$ cat config.mk
export PLATFORM = ihp-sg13g2
export DESIGN_NAME = tb4004_cycle_sequencer
export DESIGN_NICKNAME = d
export VERILOG_FILES = /design/src/rtl/tb4004_pkg.sv /design/src/rtl/tb4004_opcode_len.sv /design/src/rtl/tb4004_cycle_sequencer.sv
export SDC_FILE = /design/constraint.sdc
export NUM_CORES = 1
export LEC_CHECK = 0
export BUFFER_PORTS_ARGS = -buffer_cell sg13g2_buf_4
export CAP_MARGIN = 15
export CORE_AREA = 20 20 83 86
export DETAILED_ROUTE_END_ITERATION = 8
export DIE_AREA = 0 0 103 106
export GPL_ROUTABILITY_DRIVEN = 0
export PLACE_DENSITY = 0.73
export SYNTH_ARGS = -nofsm -noshare
export SYNTH_HDL_FRONTEND = slang
export SYNTH_HIERARCHICAL = 1
export SYNTH_SLANG_ARGS = --single-unit
$ cat constraint.sdc
create_clock -name clk -period 2.25 [get_ports clk]
set_clock_uncertainty 0.1 [all_clocks]
set_input_delay 0.1125 -clock clk [delete_from_list [all_inputs] [get_ports clk]]
set_output_delay 0.1125 -clock clk [all_outputs]
set_load 0.1 [all_outputs]
$ cat src/rtl/tb4004_pkg.sv
// Shared TB4004 timing and opcode definitions: phase numbering, first-word opcode
// nibbles and the cycle sequencer state encoding.
package tb4004_pkg;

    localparam logic [2:0] CYC_A1 = 3'd0;
    localparam logic [2:0] CYC_A2 = 3'd1;
    localparam logic [2:0] CYC_A3 = 3'd2;
    localparam logic [2:0] CYC_M1 = 3'd3;
    localparam logic [2:0] CYC_M2 = 3'd4;
    localparam logic [2:0] CYC_X1 = 3'd5;
    localparam logic [2:0] CYC_X2 = 3'd6;
    localparam logic [2:0] CYC_X3 = 3'd7;

    // OPR nibbles; FIM/SRC and FIN/JIN share an OPR and differ by OPA[0]
    localparam logic [3:0] OPR_NOP = 4'h0;
    localparam logic [3:0] OPR_JCN = 4'h1;
    localparam logic [3:0] OPR_FIM = 4'h2;
    localparam logic [3:0] OPR_FIN = 4'h3;
    localparam logic [3:0] OPR_JUN = 4'h4;
    localparam logic [3:0] OPR_JMS = 4'h5;
    localparam logic [3:0] OPR_INC = 4'h6;
    localparam logic [3:0] OPR_ISZ = 4'h7;
    localparam logic [3:0] OPR_LDM = 4'hD;

    typedef enum logic [1:0] {
        ST_HALT = 2'd0,
        ST_RUN1 = 2'd1,
        ST_RUN2 = 2'd2
    } state_e;

endpackage

$ cat src/rtl/tb4004_opcode_len.sv
// Combinational instruction-length decode: high when OPR/OPA start a two-word
// instruction (JCN, FIM, JUN, JMS, ISZ).
module tb4004_opcode_len
    import tb4004_pkg::*;
(
    input  logic [3:0] opr,
    input  logic [3:0] opa,
    output logic       two_word
);

    // Only OPA[0] separates FIM (two words) from SRC (one word)
    logic opa_unused;
    assign opa_unused = ^opa[3:1];

    always_comb begin
        two_word = 1'b0;
        case (opr)
            OPR_JCN, OPR_JUN, OPR_JMS, OPR_ISZ: two_word = 1'b1;
            OPR_FIM:                            two_word = ~opa[0];
            default:                            two_word = 1'b0;
        endcase
    end

endmodule

$ cat src/rtl/tb4004_cycle_sequencer.sv
// TB4004 master timing: 8-phase instruction cycle, OPR/OPA capture, two-word
// sequencing and run/halt control. Optional single-step: TB4004_SINGLE_STEP_EN.
module tb4004_cycle_sequencer
    import tb4004_pkg::*;
(
    input  logic       clk,
    input  logic       rstN,
    input  logic       runEn,
`ifdef TB4004_SINGLE_STEP_EN
    input  logic       stepReq,
`endif
    input  logic [3:0] romData,
    output logic [2:0] cycle,
    output logic       sync,
    output logic       pcInc,
    output logic [3:0] opr,
    output logic [3:0] opa,
    output logic [3:0] opr2,
    output logic [3:0] opa2,
    output logic       secondWord,
    output logic       execValid,
    output logic       instrDone,
    output logic       halted
);

    state_e     state_q, state_d;
    logic [2:0] cycle_q, cycle_d;
    logic [3:0] opr_q, opr_d;
    logic [3:0] opa_q, opa_d;
    logic [3:0] opr2_q, opr2_d;
    logic [3:0] opa2_q, opa2_d;
    logic       two_word;
    logic       keep_running;

    tb4004_opcode_len u_len (
        .opr      (opr_q),
        .opa      (opa_q),
        .two_word (two_word)
    );

`ifdef TB4004_SINGLE_STEP_EN
    logic step_q, step_d;
    // A stepped instruction always falls back to HALT at its final X3
    assign keep_running = runEn & ~step_q;
`else
    assign keep_running = runEn;
`endif

    always_comb begin
        state_d = state_q;
        cycle_d = cycle_q;
        opr_d   = opr_q;
        opa_d   = opa_q;
        opr2_d  = opr2_q;
        opa2_d  = opa2_q;
`ifdef TB4004_SINGLE_STEP_EN
        step_d  = step_q;
`endif
        case (state_q)
            ST_HALT: begin
                cycle_d = CYC_A1;
                if (runEn) begin
                    state_d = ST_RUN1;
`ifdef TB4004_SINGLE_STEP_EN
                end else if (stepReq) begin
                    state_d = ST_RUN1;
                    step_d  = 1'b1;
`endif
                end
            end
            ST_RUN1: begin
                cycle_d = cycle_q + 3'd1;
                if (cycle_q == CYC_M1) opr_d = romData;
                if (cycle_q == CYC_M2) opa_d = romData;
                if (cycle_q == CYC_X3) begin
                    if (two_word) begin
                        state_d = ST_RUN2;
                    end else begin
                        state_d = keep_running ? ST_RUN1 : ST_HALT;
`ifdef TB4004_SINGLE_STEP_EN
                        step_d  = 1'b0;
`endif
                    end
                end
            end
            ST_RUN2: begin
                cycle_d = cycle_q + 3'd1;
                if (cycle_q == CYC_M1) opr2_d = romData;
                if (cycle_q == CYC_M2) opa2_d = romData;
                if (cycle_q == CYC_X3) begin
                    state_d = keep_running ? ST_RUN1 : ST_HALT;
`ifdef TB4004_SINGLE_STEP_EN
                    step_d  = 1'b0;
`endif
                end
            end
            default: begin
                state_d = ST_HALT;
                cycle_d = CYC_A1;
            end
        endcase
    end

    always_ff @(posedge clk or negedge rstN) begin
        if (!rstN) begin
            state_q <= ST_HALT;
            cycle_q <= CYC_A1;
            opr_q   <= 4'h0;
            opa_q   <= 4'h0;
            opr2_q  <= 4'h0;
            opa2_q  <= 4'h0;
`ifdef TB4004_SINGLE_STEP_EN
            step_q  <= 1'b0;
`endif
        end else begin
            state_q <= state_d;
            cycle_q <= cycle_d;
            opr_q   <= opr_d;
            opa_q   <= opa_d;
            opr2_q  <= opr2_d;
            opa2_q  <= opa2_d;
`ifdef TB4004_SINGLE_STEP_EN
            step_q  <= step_d;
`endif
        end
    end

    logic run;
    logic final_word;
    assign run        = (state_q != ST_HALT);
    assign final_word = ((state_q == ST_RUN1) & ~two_word) | (state_q == ST_RUN2);

    assign cycle      = cycle_q;
    assign opr        = opr_q;
    assign opa        = opa_q;
    assign opr2       = opr2_q;
    assign opa2       = opa2_q;
    assign sync       = run & (cycle_q == CYC_X3);
    assign pcInc      = run & (cycle_q == CYC_A3);
    assign secondWord = (state_q == ST_RUN2);
    assign execValid  = (cycle_q >= CYC_X1) & final_word;
    assign instrDone  = (cycle_q == CYC_X3) & final_word;
    assign halted     = (state_q == ST_HALT);

endmodule

==> run_results.csv <==
group,metric,value,unit
final_layout,layout.nets,124,
drt,detail_route.drc_violations,0,
critical_path,cp.buffers_inverters,1,
clock_tree,cts_root_buffer,"sg13g2_buf_2",
final_layout,area.growth.synth_to_final,33.80,%
clock_tree,clk_latency,0.19,ns
sta,maxClockFrequency,737.9,MHz
critical_path,top_family_by_delay_on_critical_path,"flip-flops",
critical_path,critical_path_arrival,1.14,ns
synthesis,synthesis.nets,81,
global_routing,antenna_found_initial,0,
sta,setup_viol,0,
sta,timing.setup.tns,0,ns
run_status,outcome,"completed",
global_routing,grt_max_degree,9,
global_routing,first_global_vias,712,
pwr,power.switching,0.0007506,W
sta,final.min_clock_period,1.355,ns
pwr,swShare,43.29,%
critical_path,cp_data_required_time,2.04,ns
synthesis,netlist_area,0.001675,mm2
synthesis,synth_top_area_share,61.43,%
clock_tree,cts_tree,"built",
pwr,power.density_cell_area,773.9,mW/mm2
floorplanning,die_x,103,um
final_layout,filler_cell_count,199,
hold_path,min-delay-path-class,"input port to flip-flop",
final_layout,drive_gt1_share,33.90,%
pwr,total_internal_power,0.0009833,W
floorplanning,core_footprint,0.003774,mm2
critical_path,crit_path_cell_trace,"nor2_2 -> mux2_1 -> a21oi_2 -> o21ai_1 -> nor2b_1 -> buf_4",
pwr,clock_network_power_share,7.2,%
pwr,power.leakage,112.9,nW
critical_path,critPathSlowestCell,"sg13g2_dfrbpq_1",
clock_tree,post_cts_resized,0,
clock_tree,cts_num_sinks,21,
drt,postRouteWirelength,3131,um
clock_tree,register_clock_pin_slew_on_the_reported_worst_setup_and_hold_paths,0.06,ns
clock_tree,tritoncts.num_buffers,5,
floorplanning,fp-row-count,16,
clock_tree,post_cts.repair.setup_buffers,0,
floorplanning,die_area,0.01092,mm2
critical_path,crit_end_element,"output port",
global_routing,gr-max-usage-layer,"Metal2",
global_routing,wire_length_of_the_first_global_routing_pass,4924,um
sta,measured_slew_at_the_worst_slew_check_pin,0.2745,ns
sta,hold_viol_final,0,
clock_tree,cts_max_path_buffers,2,
synthesis,syn_inst,74,
global_routing,global_route.usage.total,4.296,%
synthesis,dominantRegCellSynth,"sg13g2_dfrbpq_1",
synthesis,synthDistinctLibCells,22,
global_routing,metal2_track_demand_over_resource_in_global_routing,10.44,%
synthesis,synthesis.area_per_instance,22.63,um2
synthesis,ys_seq_area_share,61.43,%
critical_path,critPathKind,"flip-flop to output port",
synthesis,synthDominantAreaCellType,"sg13g2_dfrbpq_1",
critical_path,worst-path-max-fanout,4,
synthesis,ys_top_cells_by_count,"sg13g2_dfrbpq_1 (21), sg13g2_mux2_1 (17), sg13g2_nor2_1 (5)",
sta,worst_rel_slew_slack,89.05,%
synthesis,post_synth_main_area_contributors,"sg13g2_dfrbpq_1 (61%), sg13g2_mux2_1 (18%), sg13g2_nor2_1 (2.2%)",
placed_design,dpl_cell_area,0.002146,mm2
final_layout,stdcell_area,0.002241,mm2
sta,slew_violations,0,
drt,post_drt_wl_per_cell,26.53,um
sta,final.period_utilization,60.23,%
floorplanning,initial_standard_cell_utilization_of_the_core,44.37,%
pwr,sequentialPowerShare,42.6,%
final_layout,number_of_antenna_repair_diodes,0,
drt,num_vias,677,
floorplanning,floorplan.die.height,106,um
critical_path,critPathMaxStageDelay,0.23,ns
placed_design,dpl.hpwl,2546,um
run,maxCapViolations,0,
sta,grt_setup_unrepaired,"no",
pwr,vdd_drop_max,4.261,mV
global_routing,globalRouteOverflowTotal,0,
synthesis,synth.most_common_cell,"sg13g2_dfrbpq_1",
placed_design,port-buffer-count,31,
synthesis,synth.yosys.warnings,4,
drt,detail_route.iter0.violations,37,
synthesis,postSynthRegisterBits,21,
global_routing,gr-usage-metal3,7.209,%
sta,pins_over_their_fanout_limit,0,
drt,antenna_violating_nets_left,0,
floorplanning,tap_cells,0,
drt,vias_per_cell,5.737,
drt,detailedRoute.firstPassIterationCount,3,
clock_tree,clock_tree.htree_level_count,2,
critical_path,critPathLaunchType,"flip-flop",
floorplanning,io_pins,32,
global_routing,groute.layer.metal4.usage,0,%
pwr,power.share.combinational,50.2,%
==> cell usage in the layout, fill, tap and decap left out, types with 5 or more instances in the layout <==
cell type        Yosys  final
sg13g2_nor2_1        5      5
sg13g2_dfrbpq_1     21     21
sg13g2_buf_2         0      5
sg13g2_buf_4         0     31
sg13g2_mux2_1       17     17
sg13g2_inv_1         3      6
==> stage by stage <==
stage / power, W / instances / hold slack (ns) / worst slack [ns] / utilization (%)
after floorplan: 0.001394 / 74 / 0.1095 / 0.1508 / -
after global placement: 0.001620 / 108 / 0.1998 / 1.131 / 56.88
after detailed placement: 0.001623 / 108 / 0.2007 / 1.116 / 56.88
after CTS: 0.001747 / 116 / 0.003562 / 0.8897 / 58.51
after global routing: 0.001800 / 118 / 0.006665 / 0.8165 / 59.38
final: 0.001734 / 118 / 0.01661 / 0.8948 / 59.38
==> final cells by class <==
type | instances | area (um2) | area share, %
flip-flops and latches | 21 | 1029 | 45.91
multi-input cells | 49 | 618.7 | 27.61
repair buffers | 36 | 504.4 | 22.51
clock buffers | 5 | 45.36 | 2.024
inverters | 4 | 27.22 | 1.215
clock inverters | 3 | 16.33 | 0.7287
==> metal layers <==
layer / wire length, um / part of all wire [%] / vias up
Metal1: - / - / 360
Metal2: 1610 / 51 / 315
Metal3: 1517 / 48 / 2
Metal4: 3 / 0.096 / 0
Metal5: 0 / 0 / -
==> power groups by stage <==
stage,sequential (W),combinational (W),clock (W)
final,0.000738,0.000871,0.000125
after global routing,0.000750,0.000908,0.000141
after CTS,0.000741,0.000878,0.000129
after detailed placement,0.000749,0.000874,0
after global placement,0.000744,0.000876,0
after floorplan,0.00111,0.000289,0
==> flip-flops by register name (all words and copies together) (netlist names) <==
signal,flops
cycle,3
opa,4
opa2,4
opr,4
opr2,4
state_q,2
==> cells by family after synthesis <==
logic type	Yosys count	share of synthesized area [%]
buf+inv	4	1.625
xor+xnor	1	0.8668
mux	17	18.42
compound gates	9	5.848
flops	21	61.43
simple gates	22	11.81
==> worst paths after layout <==
path                                   to        from  slack [ns]  cells past startpoint
max in group asynchronous         opr2[0]        rstN        1.20                      4
worst min-delay path              opr2[3]  romData[3]        0.02                      2
min in group asynchronous        cycle[1]        rstN        0.38                      2
worst max-delay path            instrDone      opr[0]        0.89                      6
worst max register to register    opr2[1]    cycle[0]        1.12                      3
worst min register to register     opa[1]      opa[1]        0.23                      1
==> what timing repair did <==
item	in CTS	in global routing
setup endpoints to repair	0	0
endpoints found under the hold margin	0	4
hold buffers	0	2
Power figures use the tool's default switching activity.
